<file path="config.mk">
export PLATFORM = ihp-sg13g2
export DESIGN_NAME = pc_sequencer
export DESIGN_NICKNAME = d
export VERILOG_FILES = /design/src/rtl/pc_sequencer.sv
export SDC_FILE = /design/constraint.sdc
export NUM_CORES = 1
export LEC_CHECK = 0
export BUFFER_PORTS_ARGS = -buffer_cell sg13g2_buf_2
export CAP_MARGIN = 20
export CORE_MARGIN = 35
export CORE_UTILIZATION = 55
export DETAILED_ROUTE_END_ITERATION = 10
export PLACE_DENSITY = 0.78
export SYNTH_ARGS = -nofsm -noshare
export SYNTH_HDL_FRONTEND = slang
export SYNTH_SLANG_ARGS = --single-unit
</file>
<file path="constraint.sdc">
create_clock -name clk -period 3.7 [get_ports clk]
set_input_delay 0.74 -clock clk [delete_from_list [all_inputs] [get_ports clk]]
set_output_delay 0.74 -clock clk [all_outputs]
set_load 0.05 [all_outputs]
</file>
<file path="src/rtl/pc_sequencer.sv">
// pc_sequencer: registered program-counter unit.
// Holds the fetch PC and selects the next address from sequential, immediate
// jump, register jump, conditional branch, call and return modes. A stall
// holds all state. A circular return-address stack (RAS) serves call/return,
// and one-cycle redirect / ras_miss pulses accompany the updated PC.
//
// Ports:
//   clk            rising-edge clock
//   rst_n          asynchronous active-low reset
//   advance        current instruction valid; PC may update this cycle
//   stall          hold PC and RAS; overrides advance
//   jump[2:0]      000 seq, 001 jimm, 010 jreg, 011 branch, 100 call,
//                  101 return, 110/111 seq
//   instruction    current instruction; [25:0] is the jump index
//   j_reg          register-jump target; return fallback on empty RAS
//   branch_offset  sign-extended word offset
//   branch_result  branch condition true
//   pc             current fetch address (registered)
//   pc_plus        pc + 4 (combinational)
//   redirect       pulse: last update was non-sequential
//   ras_count      valid RAS entries, saturating at RAS_DEPTH
//   ras_miss       pulse: return executed with an empty RAS
module pc_sequencer #(
    parameter int unsigned          WIDTH     = 32,
    parameter logic [WIDTH-1:0]     RESET_PC  = '0,
    parameter int unsigned          RAS_DEPTH = 4
) (
    input  logic                           clk,
    input  logic                           rst_n,
    input  logic                           advance,
    input  logic                           stall,
    input  logic [2:0]                     jump,
    input  logic [WIDTH-1:0]               instruction,
    input  logic [WIDTH-1:0]               j_reg,
    input  logic [WIDTH-1:0]               branch_offset,
    input  logic                           branch_result,
    output logic [WIDTH-1:0]               pc,
    output logic [WIDTH-1:0]               pc_plus,
    output logic                           redirect,
    output logic [$clog2(RAS_DEPTH):0]     ras_count,
    output logic                           ras_miss
);

    localparam int unsigned PW = $clog2(RAS_DEPTH);
    localparam int unsigned CW = PW + 1;

    localparam logic [2:0] J_SEQ    = 3'b000;
    localparam logic [2:0] J_IMM    = 3'b001;
    localparam logic [2:0] J_REG    = 3'b010;
    localparam logic [2:0] J_BRANCH = 3'b011;
    localparam logic [2:0] J_CALL   = 3'b100;
    localparam logic [2:0] J_RETURN = 3'b101;

    logic [WIDTH-1:0] ras [RAS_DEPTH];
    logic [PW-1:0]    ptr;
    logic [PW-1:0]    ptr_dec;

    logic [WIDTH-1:0] jimm_target;
    logic [WIDTH-1:0] branch_target;
    logic [WIDTH-1:0] next_pc;
    logic             next_redirect;
    logic             next_miss;
    logic             push;
    logic             pop;
    logic             update;

    // Upper instruction bits are not part of the jump index.
    logic             unused_instr;
    assign unused_instr = ^instruction[WIDTH-1:26];

    assign pc_plus       = pc + WIDTH'(4);
    assign jimm_target   = {pc_plus[WIDTH-1:28], instruction[25:0], 2'b00};
    assign branch_target = pc_plus + (branch_offset << 2);
    assign ptr_dec       = ptr - PW'(1);
    assign update        = advance & ~stall;

    always_comb begin
        next_pc       = pc_plus;
        next_redirect = 1'b0;
        next_miss     = 1'b0;
        push          = 1'b0;
        pop           = 1'b0;
        case (jump)
            J_SEQ: next_pc = pc_plus;
            J_IMM: begin
                next_pc       = jimm_target;
                next_redirect = 1'b1;
            end
            J_REG: begin
                next_pc       = j_reg;
                next_redirect = 1'b1;
            end
            J_BRANCH: begin
                if (branch_result) begin
                    next_pc       = branch_target;
                    next_redirect = 1'b1;
                end
            end
            J_CALL: begin
                next_pc       = jimm_target;
                next_redirect = 1'b1;
                push          = 1'b1;
            end
            J_RETURN: begin
                next_redirect = 1'b1;
                if (ras_count != '0) begin
                    next_pc = ras[ptr_dec];
                    pop     = 1'b1;
                end else begin
                    next_pc   = j_reg;
                    next_miss = 1'b1;
                end
            end
            default: next_pc = pc_plus;
        endcase
    end

    always_ff @(posedge clk or negedge rst_n) begin
        if (!rst_n) begin
            pc        <= RESET_PC;
            redirect  <= 1'b0;
            ras_miss  <= 1'b0;
            ras_count <= '0;
            ptr       <= '0;
        end else if (update) begin
            pc       <= next_pc;
            redirect <= next_redirect;
            ras_miss <= next_miss;
            if (push) begin
                // Pointer wraps naturally (power-of-two depth); a push when
                // full overwrites the oldest entry and count stays saturated.
                ptr <= ptr + PW'(1);
                if (ras_count != CW'(RAS_DEPTH))
                    ras_count <= ras_count + CW'(1);
            end else if (pop) begin
                ptr       <= ptr_dec;
                ras_count <= ras_count - CW'(1);
            end
        end else begin
            redirect <= 1'b0;
            ras_miss <= 1'b0;
        end
    end

    // Stack contents need no reset; validity is tracked by ras_count.
    always_ff @(posedge clk) begin
        if (update && push)
            ras[ptr] <= pc_plus;
    end

endmodule

</file>
==> results of run 1 <==
state kept, by name, indices dropped and copies added, names as in the netlist:
register	count
ras_miss	1
ptr	2
pc	32
ras	128
redirect	1
ras_count	3
worst reg2reg max path: cells and delay by family, from the launching register on:
kind	cells	stage delay, ps
AO/OA/AOI/OAI	4	500
buffers and inverters	3	410
AND/OR/NAND/NOR	10	1990
XOR/XNOR	1	200
flip-flops	1	220
timing repair:
item                                    CTS  global route
endpoints found under the setup margin    0             6
gates resized for setup                   0             1
hold buffers                              0             0
setup buffers                             0             2
report_power, final:
part           internal (mW)  switching [mW]
logic                  0.952            1.30
clock network           1.29           0.606
registers               3.37           0.281
through the flow:
| step | utilization | hold WS, ps |
|---|---|---|
| floorplan | - | 262 |
| global placement | 0.629 | 271 |
| detailed placement | 0.629 | 276 |
| CTS | 0.673 | 284 |
| global route | 0.674 | 299 |
| finish | 0.674 | 284 |
how the worst min path moves through the flow:
stage	from	end	slack, ps	cells after the start
after CTS	ras[1][31]	ras[1][31]	280	2
after detailed placement	ras[1][31]	ras[1][31]	280	2
after global routing	ras[3][26]	ras[3][26]	300	2
after floorplan	ras[1][10]	ras[1][10]	260	2
final	ras[3][22]	ras[3][22]	280	2
after global placement	ras[1][5]	ras[1][5]	270	2
placed cells by master, fill, tap and decap left out, types with 32 or more instances in the layout:
| cell | instances |
|---|---|
| sg13g2_a21oi_1 | 136 |
| sg13g2_a22oi_1 | 45 |
| sg13g2_buf_1 | 129 |
| sg13g2_buf_2 | 167 |
| sg13g2_buf_8 | 33 |
| sg13g2_dfrbpq_1 | 167 |
| sg13g2_inv_1 | 88 |
| sg13g2_mux4_1 | 32 |
| sg13g2_nand2_1 | 117 |
| sg13g2_nand3_1 | 53 |
| sg13g2_nor2_1 | 101 |
| sg13g2_o21ai_1 | 141 |
| sg13g2_tiehi | 128 |
| sg13g2_xnor2_1 | 60 |
area by class of cell:
| type | instances | area [sq um] |
|---|---|---|
| Clock inverter | 7 | 38.1 |
| Clock buffer | 49 | 1500 |
| Multi-Input combinational cell | 923 | 10100 |
| Fill cell | 1728 | 11500 |
| Tie cell | 128 | 929 |
| Inverter | 83 | 455 |
| Sequential cell | 167 | 8180 |
| Timing Repair Buffer | 297 | 2470 |
kinds of logic after synthesis:
group | Yosys count | synth area share
xor+xnor | 69 | 0.0506
mux | 51 | 0.0791
other cells | 1 | 0.000367
buf+inv | 208 | 0.0768
simple gates | 429 | 0.192
flops | 167 | 0.414
compound gates | 374 | 0.188
routing by layer:
metal | wire, um | vias up | global-route usage | share of wire
Metal5 | 7 | - | 0 | 0.00014
Metal3 | 22500 | 395 | 0.152 | 0.46
Metal1 | - | 5323 | - | -
Metal2 | 24300 | 4865 | 0.220 | 0.50
Metal4 | 2200 | 2 | 0.00218 | 0.045
==> metrics.csv, run 1 <==
metric,value,unit
area_growth_syn_to_layout,19.6,%
critPathLaunch,pc[3],
synthDistinctLibCells,37,
syn-cell-area,0.0198,sq mm
worst_skew_pair.late_latency,380,ps
slew_headroom,0.793,
worst-path-buf-inv,3,
clock_sinks,167,
num_antenna_cells,0,
clkTransAtPathRegs,30,ps
power_density,330,mW/mm^2
core_box_area,0.0351,sq mm
critPathKind,reg -> reg,
max_cap_viol_count,0,
design.final.nets,1753,
grt_antenna_before_repair,0,
ff2ff_setup_slack,260,ps
synth.avg_cell_area,15.2,sq um
fin_cells,1654,
worstMarginPinSlew,519,ps
failed_checks,max-fanout violations,
crit_path_top_delay_cell,sg13g2_nor4_2,
dieHeight,260,um
timing.critical_path.arrival,3690,ps
remaining_drc_errors,0,
worst_setup_path_start_kind,flop,
max_freq,290,MHz
rows,49,
synth_seq_area_share,0.414,
crit_path_capture_type,flop,
final_design_area_no_fill,0.0237,sq mm
post-place-cells,1596,
drv_fanout,1,
r2r_cells,18,
postRouteAntennaNets,0,
final_hold_viol_count,0,
grt_max_degree,17,
grt_pass1_wl,73100,um
most_area_hungry_cell_type_in_the_yosys_netlist,sg13g2_dfrbpq_1,
grt.overflow.total,0,
rr_endpoint,pc[31],
drt_iter0_markers,766,
avgRoutedWirePerCell,29.6,um
rsz0062_at_grt,yes,
vias_per_std_cell,6.40,
critical_path_peak_fanout,8,
final-setup-viol-count,0,
drt-pass1-iter-count,5,
critPathTopFamily,simple AND/OR/NAND/NOR gates,
cts_tree,built,
min_period_over_period,0.931,
library_cell_with_the_highest_instance_count_after_synthesis,sg13g2_dfrbpq_1,
dieArea,0.0674,sq mm
nWellTaps,0,
all_layer_gr_usage,0.0919,
synth_seq_cells,167,
min_cycle_time_layout,3440,ps
cts_made_buffers,49,
timing_max_transition_violations_final,0,
setup-tns-final,0,ps
synthTopCellsByCount,"sg13g2_dfrbpq_1 (167), sg13g2_o21ai_1 (141), sg13g2_a21oi_1 (136)",
post_route_setup_slack,257,ps
dominant_register_cell_in_the_synthesized_netlist,sg13g2_dfrbpq_1,
synth.yosys.warnings,1,
route.vias.total,10600,
portBuffers,164,
drive_gt1_frac,0.140,
clk_path_buf_depth,3,
hp-class,reg -> reg,
timing.critical_path.depth,18,
via_count_of_the_first_global_routing_pass,10300,
status,finished with violations,
endpoint,pc[31],
dieWidth,260,um
drt_wl_total,49000,um
hpwl,39400,um
cp_cell_sequence,"buf_1, and4_1, nand4_1, nor4_2, buf_1, nand4_1, xnor2_1, inv_2, o21ai_1, or2_1, a21oi_2, nor4_2, nor4_1, or4_1, o21ai_1, a22oi_1, or4_1, nand3_1",
leakagePower,858,nW
routabilityCongestion,0.564,
floorplan.initialDensity,0.563,
max-vdd-ir-drop,0.00393,V
critical_path.max_stage_delay,300,ps
fin_total_pwr,7.81,mW
r2r_start,pc[3],
worstPathRequired,3950,ps
dpl_cell_area,0.0221,sq mm
ios,173,
clock_tree.root_cell,sg13g2_buf_8,
layout_skew,8.11,ps
post-place-ws,260,ps
synthTopCellsByArea,"sg13g2_dfrbpq_1 (41%), sg13g2_o21ai_1 (6.5%), sg13g2_a21oi_1 (6.2%)",
post-synth-top-area-fraction,0.414,
htree_num_levels,5,
netlist_instances,1299,
Power figures use the tool's default switching activity.
==> run 2: changes to the inputs <==
--- a/config.mk
+++ b/config.mk
@@ -8,9 +8,9 @@
 export BUFFER_PORTS_ARGS = -buffer_cell sg13g2_buf_2
 export CAP_MARGIN = 20
 export CORE_MARGIN = 35
-export CORE_UTILIZATION = 55
+export CORE_UTILIZATION = 59
 export DETAILED_ROUTE_END_ITERATION = 10
-export PLACE_DENSITY = 0.78
+export PLACE_DENSITY = 0.83
 export SYNTH_ARGS = -nofsm -noshare
 export SYNTH_HDL_FRONTEND = slang
 export SYNTH_SLANG_ARGS = --single-unit
==> run 2 against run 1 <==
Compared with the run above: the run still ends with max-fanout violations unresolved; first-iteration DRC count increased by 3.3%; register-to-register slack about the same; setup slack got worse by 11 ps; routed wire length increased by 2.1%; fmax decreased by 0.31%; clock skew increased by 12 ps; sequential power about the same; flip-flop and latch count unchanged; die area decreased by 5.0%; final area decreased by 0.37%; critical path type is now reg -> out; critical endpoint is now pc_plus[31]; largest power group unchanged.
==> metrics.csv, run 2 (synthesis results as in run 1) <==
metric,value,unit,change
drive_gt1_frac,0.143,,was 0.140
leakagePower,708,nW,was 858 nW
hp-class,reg -> reg,,unchanged
min_cycle_time_layout,3450,ps,was 3440 ps
grt_max_degree,17,,unchanged
regMostFlops,ras,,unchanged
reg.largest.list,"ras (128), pc (32), ras_count (3)",,unchanged
drt_iter0_markers,791,,was 766
final-setup-viol-count,0,,unchanged
postRouteAntennaNets,0,,unchanged
failed_checks,max-fanout violations,,unchanged
slew_headroom,0.778,,was 0.793
critical_path_peak_fanout,6,,was 8
fillerInstances,1485,,was 1728
status,finished with violations,,unchanged
power_density,333,mW/mm^2,was 330 mW/mm^2
final_hold_viol_count,0,,unchanged
grt_pass1_wl,75000,um,was 73100 um
critPathKind,reg -> out,,was reg -> reg
design.final.nets,1741,,was 1753
min_to,ras[3][21],,was ras[3][22]
avgRoutedWirePerCell,30.5,um,was 29.6 um
worst_skew_pair.late_latency,380,ps,about the same
grt_antenna_before_repair,0,,unchanged
max_freq,290,MHz,about the same
drv_fanout,1,,unchanged
r2r_start,pc[3],,unchanged
remaining_drc_errors,0,,unchanged
worstPathRequired,2960,ps,was 3950 ps
area_growth_syn_to_layout,19.2,%,was 19.6%
crit_path_capture_type,primary output,,was flop
min_period_over_period,0.933,,was 0.931
clock_sinks,167,,unchanged
post-place-cells,1582,,was 1596
portBuffers,164,,unchanged
nWellTaps,0,,unchanged
layout_skew,19.6,ps,was 8.11 ps
routabilityCongestion,0.573,,was 0.564
rsz0062_at_grt,no,,was yes
max-vdd-ir-drop,0.0131,V,was 0.00393 V
worst_hold_path.num_cells,2,,unchanged
drt-pass1-iter-count,5,,unchanged
final_common_cell,sg13g2_buf_2,,
ctsHoldBuffers,0,,unchanged
final_cell_mix,"sg13g2_buf_2 (171), sg13g2_dfrbpq_1 (167), sg13g2_o21ai_1 (141), sg13g2_a21oi_1 (136), sg13g2_tiehi (128)",,"was sg13g2_buf_2 (167), sg13g2_dfrbpq_1 (167), sg13g2_o21ai_1 (141), sg13g2_a21oi_1 (136), sg13g2_buf_1 (129)"
dieWidth,253,um,was 260 um
worst_hold_startpoint,ras[3][21],,was ras[3][22]
dieArea,0.0641,sq mm,was 0.0674 sq mm
drt_wl_total,50100,um,was 49000 um
fin_cells,1642,,was 1654
htree_num_levels,5,,unchanged
ff2ff_setup_slack,260,ps,about the same
max_cap_viol_count,0,,unchanged
rr_endpoint,pc[31],,unchanged
r2r_cells,16,,was 18
worst_setup_path_start_kind,flop,,unchanged
core_box_area,0.0325,sq mm,was 0.0351 sq mm
cts_made_buffers,49,,unchanged
worstMarginPinSlew,556,ps,was 519 ps
timing.critical_path.arrival,2710,ps,was 3690 ps
num_antenna_cells,0,,unchanged
clkTransAtPathRegs,20,ps,was 30 ps
clk_path_buf_depth,3,,unchanged
floorplan.initialDensity,0.609,,was 0.563
route.vias.total,10700,,was 10.6k
setup-tns-final,0,ps,unchanged
grt.overflow.total,0,,unchanged
largest_register_ff_count,128,,unchanged
dieHeight,253,um,was 260 um
vias_per_std_cell,6.54,,was 6.40
cts_tree,built,,unchanged
ios,173,,unchanged
clock_tree.root_cell,sg13g2_buf_8,,unchanged
timing_max_transition_violations_final,0,,unchanged
all_layer_gr_usage,0.0998,,was 0.0919
via_count_of_the_first_global_routing_pass,10300,,about the same
rows,47,,was 49
hpwl,39300,um,was 39400 um
## run 2: cell types whose count changed in the layout (fill, tap and decap cells not counted)
| cell | change |
|---|---|
| sg13g2_buf_4 | -1 |
| sg13g2_buf_1 | -15 |
| sg13g2_buf_2 | +4 |
## run 2: critical path, stage by stage, from the launching register on
cell,delay [ps]
sg13g2_dfrbpq_1,230
sg13g2_nand4_1,320
sg13g2_nor4_2,190
sg13g2_buf_2,140
sg13g2_and3_2,170
sg13g2_and2_1,160
sg13g2_and4_1,220
sg13g2_and2_1,160
sg13g2_nand3_1,150
sg13g2_xor2_1,290
sg13g2_inv_1,120
sg13g2_buf_2,170
## run 2: layout make-up
class | instances | area (sq um) | area share
Clock buffer | 49 | 1500 | 0.0638
Timing Repair Buffer | 285 | 2380 | 0.101
Sequential cell | 167 | 8180 | 0.347
Tie cell | 128 | 929 | 0.0394
Clock inverter | 7 | 38.1 | 0.00162
Inverter | 83 | 455 | 0.0193
Multi-Input combinational cell | 923 | 10100 | 0.428
## run 2: power by group
group          internal (mW)  switching [mW]  total, mW
combinational          0.951            1.32       2.27
clock                   1.29           0.615       1.90
sequential              3.37           0.287       3.66
total                   5.61            2.22       7.84
## run 2: through the flow
| step | setup WS (ps) | total power, mW | util | hold slack, ps | area (sq um) |
|---|---|---|---|---|---|
| after floorplan | 578 | 5.31 | - | 262 | 20700 |
| after global placement | 256 | 5.80 | 0.677 | 270 | 22000 |
| after detailed placement | 206 | 5.90 | 0.677 | 275 | 22000 |
| after CTS | 120 | 7.81 | 0.724 | 283 | 23500 |
| after global routing | 51.3 | 8.14 | 0.726 | 297 | 23600 |
| final | 246 | 7.84 | 0.726 | 283 | 23600 |
## run 2: worst max-delay path by stage
stage | start | to | slack, ps
2_1_floorplan | pc[9] | pc[31] | 580
3_3_place_gp | pc[9] | pc[31] | 260
3_5_place_dp | pc[8] | pc[31] | 210
4_1_cts | pc[3] | pc_plus[31] | 120
5_1_grt | pc[3] | pc[30] | 50
6_report | pc[3] | pc_plus[31] | 250
## run 2: repair_timing
action,4_1_cts,5_1_grt
endpoints found under the setup margin,0,5
resized for setup,0,1
setup buffers,0,4
## run 2: routing by layer
metal / vias to the layer above / GRT usage / wire length, um
Metal5: - / 0 / 1
Metal4: 2 / 0.00546 / 2910
Metal3: 453 / 0.158 / 22000
Metal2: 4997 / 0.245 / 25100
Metal1: 5286 / - / -
==> run 3: changes to the inputs <==
--- a/config.mk
+++ b/config.mk
@@ -10,7 +10,7 @@
 export CORE_MARGIN = 35
 export CORE_UTILIZATION = 59
 export DETAILED_ROUTE_END_ITERATION = 10
-export PLACE_DENSITY = 0.83
+export PLACE_DENSITY = 0.86
 export SYNTH_ARGS = -nofsm -noshare
 export SYNTH_HDL_FRONTEND = slang
 export SYNTH_SLANG_ARGS = --single-unit
==> run 3 against run 2 <==
Compared with the run above: the run still ends with max-fanout violations unresolved; largest cell class unchanged; via count up 1.0%; critical endpoint unchanged; non-clock buffer count increased by 7; clock skew shrank 12 ps; critical path type unchanged; final area increased by 0.22%; critical path depth grew 2; routed wire length is 0.81% lower; die area unchanged; sequential share of layout area is 0.077 points lower; largest power group unchanged; flip-flop and latch count unchanged; combinational power is essentially flat.
==> metrics.csv, run 3 (synthesis results as in run 1) <==
metric,value,unit,change
r2r_cells,15,,was 16
largest_register_ff_count,128,,unchanged
critPathKind,reg -> out,,unchanged
final_common_cell,sg13g2_dfrbpq_1,,was sg13g2_buf_2
timing.critical_path.arrival,2700,ps,was 2710 ps
avgRoutedWirePerCell,30.1,um,was 30.5 um
grt.overflow.total,0,,unchanged
final_hold_viol_count,0,,unchanged
design.final.nets,1748,,was 1741
cts_made_buffers,49,,unchanged
worstPathRequired,2960,ps,about the same
regMostFlops,ras,,unchanged
rows,47,,unchanged
cts_tree,built,,unchanged
critPathLaunch,pc[4],,was pc[3]
ctsHoldBuffers,0,,unchanged
clock_tree.root_cell,sg13g2_buf_8,,unchanged
dieHeight,253,um,unchanged
reg.largest.list,"ras (128), pc (32), ras_count (3)",,unchanged
hpwl,39200,um,was 39300 um
critical_path_peak_fanout,7,,was 6
slew_headroom,0.755,,was 0.778
drive_gt1_frac,0.140,,was 0.143
max_freq,291,MHz,was 290 MHz
core_box_area,0.0325,sq mm,unchanged
remaining_drc_errors,0,,unchanged
clkTransAtPathRegs,30,ps,was 20 ps
worst-path-buf-inv,5,,was 3
fin_total_pwr,7.83,mW,was 7.84 mW
holdWs,285,ps,was 283 ps
multi_input_area,0.0101,sq mm,about the same
critPathTopFamily,simple AND/OR/NAND/NOR gates,,unchanged
switchingPower,2.21,mW,was 2.22 mW
max_cap_viol_count,0,,unchanged
grt_antenna_before_repair,0,,unchanged
ios,173,,unchanged
power.share.clock,0.242,,was 0.243
fillerInstances,1434,,was 1485
num_antenna_cells,0,,unchanged
sequential_cell_area,0.00818,sq mm,unchanged
drt_iter0_markers,892,,was 791
drt_wl_total,49600,um,was 50100 um
worst_setup_path_start_kind,flop,,unchanged
drt-pass1-iter-count,5,,unchanged
min_to,ras[1][20],,was ras[3][21]
worst_hold_startpoint,ras[1][20],,was ras[3][21]
final-setup-viol-count,0,,unchanged
crit_path_capture_type,primary output,,unchanged
nWellTaps,0,,unchanged
worstMarginPinSlew,613,ps,was 556 ps
rsz0062_at_grt,no,,unchanged
r2r_start,pc[8],,was pc[3]
drv_fanout,1,,unchanged
leakagePower,717,nW,was 708 nW
timing.critical_path.depth,13,,was 11
floorplan.initialDensity,0.609,,unchanged
grt_max_degree,17,,unchanged
status,finished with violations,,unchanged
power_report.internal_total,5.61,mW,about the same
failed_checks,max-fanout violations,,unchanged
power_density,331,mW/mm^2,was 333 mW/mm^2
crit_path_top_delay_cell,sg13g2_xor2_1,,was sg13g2_nand4_1
cp_cell_sequence,"buf_1, nand4_1, buf_1, nor4_2, buf_2, and3_2, and2_1, and4_1, and2_1, nand3_1, xor2_1, inv_1, buf_2",,"was nand4_1, nor4_2, buf_2, and3_2, and2_1, and4_1, and2_1, nand3_1, xor2_1, inv_1, buf_2"
setup-tns-final,0,ps,unchanged
dieWidth,253,um,unchanged
via_count_of_the_first_global_routing_pass,10300,,about the same
dieArea,0.0641,sq mm,unchanged
route.vias.total,10800,,was 10.7k
final_cell_mix,"sg13g2_dfrbpq_1 (167), sg13g2_buf_2 (166), sg13g2_o21ai_1 (141), sg13g2_a21oi_1 (136), sg13g2_tiehi (128)",,"was sg13g2_buf_2 (171), sg13g2_dfrbpq_1 (167), sg13g2_o21ai_1 (141), sg13g2_a21oi_1 (136), sg13g2_tiehi (128)"
htree_num_levels,5,,unchanged
worst_hold_path.num_cells,2,,unchanged
combPwrFrac,0.290,,about the same
postRouteAntennaNets,0,,unchanged
clock_sinks,167,,unchanged
rr_endpoint,pc[31],,unchanged
power.share.switching,0.283,,was 0.284
min_cycle_time_layout,3440,ps,was 3450 ps
max-vdd-ir-drop,0.00586,V,was 0.0131 V
timing_max_transition_violations_final,0,,unchanged
routabilityCongestion,0.569,,was 0.573
vias_per_std_cell,6.58,,was 6.54
grt_pass1_wl,74200,um,was 75000 um
critical_path.max_stage_delay,250,ps,was 320 ps
clk_path_buf_depth,3,,unchanged
hp-class,reg -> reg,,unchanged
portBuffers,164,,unchanged
layout_skew,8.13,ps,was 19.6 ps
ff2ff_setup_slack,320,ps,was 260 ps
worst_skew_pair.late_latency,370,ps,was 380 ps
area_growth_syn_to_layout,19.4,%,was 19.2%
all_layer_gr_usage,0.0982,,was 0.0998
pwr-share-seq,0.467,,about the same
min_period_over_period,0.929,,was 0.933
==> run 3: changes by cell type in the layout (fill, tap and decap cells not counted) <==
cell           change
sg13g2_buf_1      +12
sg13g2_buf_2       -5
sg13g2_nor4_1      -1
sg13g2_nor4_2      +1
==> run 3: worst reg2reg max path, delay by kind of cell (launching register included) <==
kind,cells,stage delay [ps]
AOI/OAI and AO/OA,2,360
xor gates and xnor gates,1,350
buffers and inverters,1,90
DFF,1,250
and+or+nand+nor,11,2210
==> run 3: area by class of cell <==
class / count / area share
clock buffer: 49 / 0.0637
clock inverter: 7 / 0.00161
inverter: 83 / 0.0193
multi-input combinational: 923 / 0.427
sequential: 167 / 0.346
tie: 128 / 0.0393
timing repair buffer: 292 / 0.102
==> run 3: worst max-delay path by stage <==
stage | end | slack (ps)
final | pc_plus[31] | 260
after global routing | pc_plus[31] | 50
after CTS | pc_plus[31] | 100
after detailed placement | pc[31] | 310
after global placement | pc[31] | 410
after floorplan | pc[31] | 580
==> run 3: what timing repair did <==
item / CTS / global route
setup buffers: 0 / 2
gates resized for setup: 0 / 2
endpoints found under the setup margin: 0 / 6
==> run 3: power groups by stage <==
stage	combinational [mW]	sequential, mW	clock, mW
after detailed placement	2.23	3.67	0
after global placement	2.17	3.64	0
after CTS	2.25	3.65	1.90
after global routing	2.45	3.71	1.98
final	2.27	3.66	1.90
after floorplan	1.62	3.69	0
==> run 3: metal layers <==
layer | up-vias | routed length (um) | track usage
Metal1 | 5317 | - | -
Metal2 | 5051 | 25300 | 0.247
Metal3 | 469 | 21600 | 0.151
Metal4 | 11 | 2740 | 0.00579
Metal5 | - | 43 | 0
==> run 3: metrics by stage <==
stage,cell area (sq um),cells,worst slack (ps),utilization
2_1_floorplan,20700,1426,578,-
3_3_place_gp,22000,1591,407,0.679
3_5_place_dp,22000,1591,309,0.679
4_1_cts,23600,1647,100,0.726
5_1_grt,23600,1649,54.1,0.727
6_report,23600,1649,262,0.727
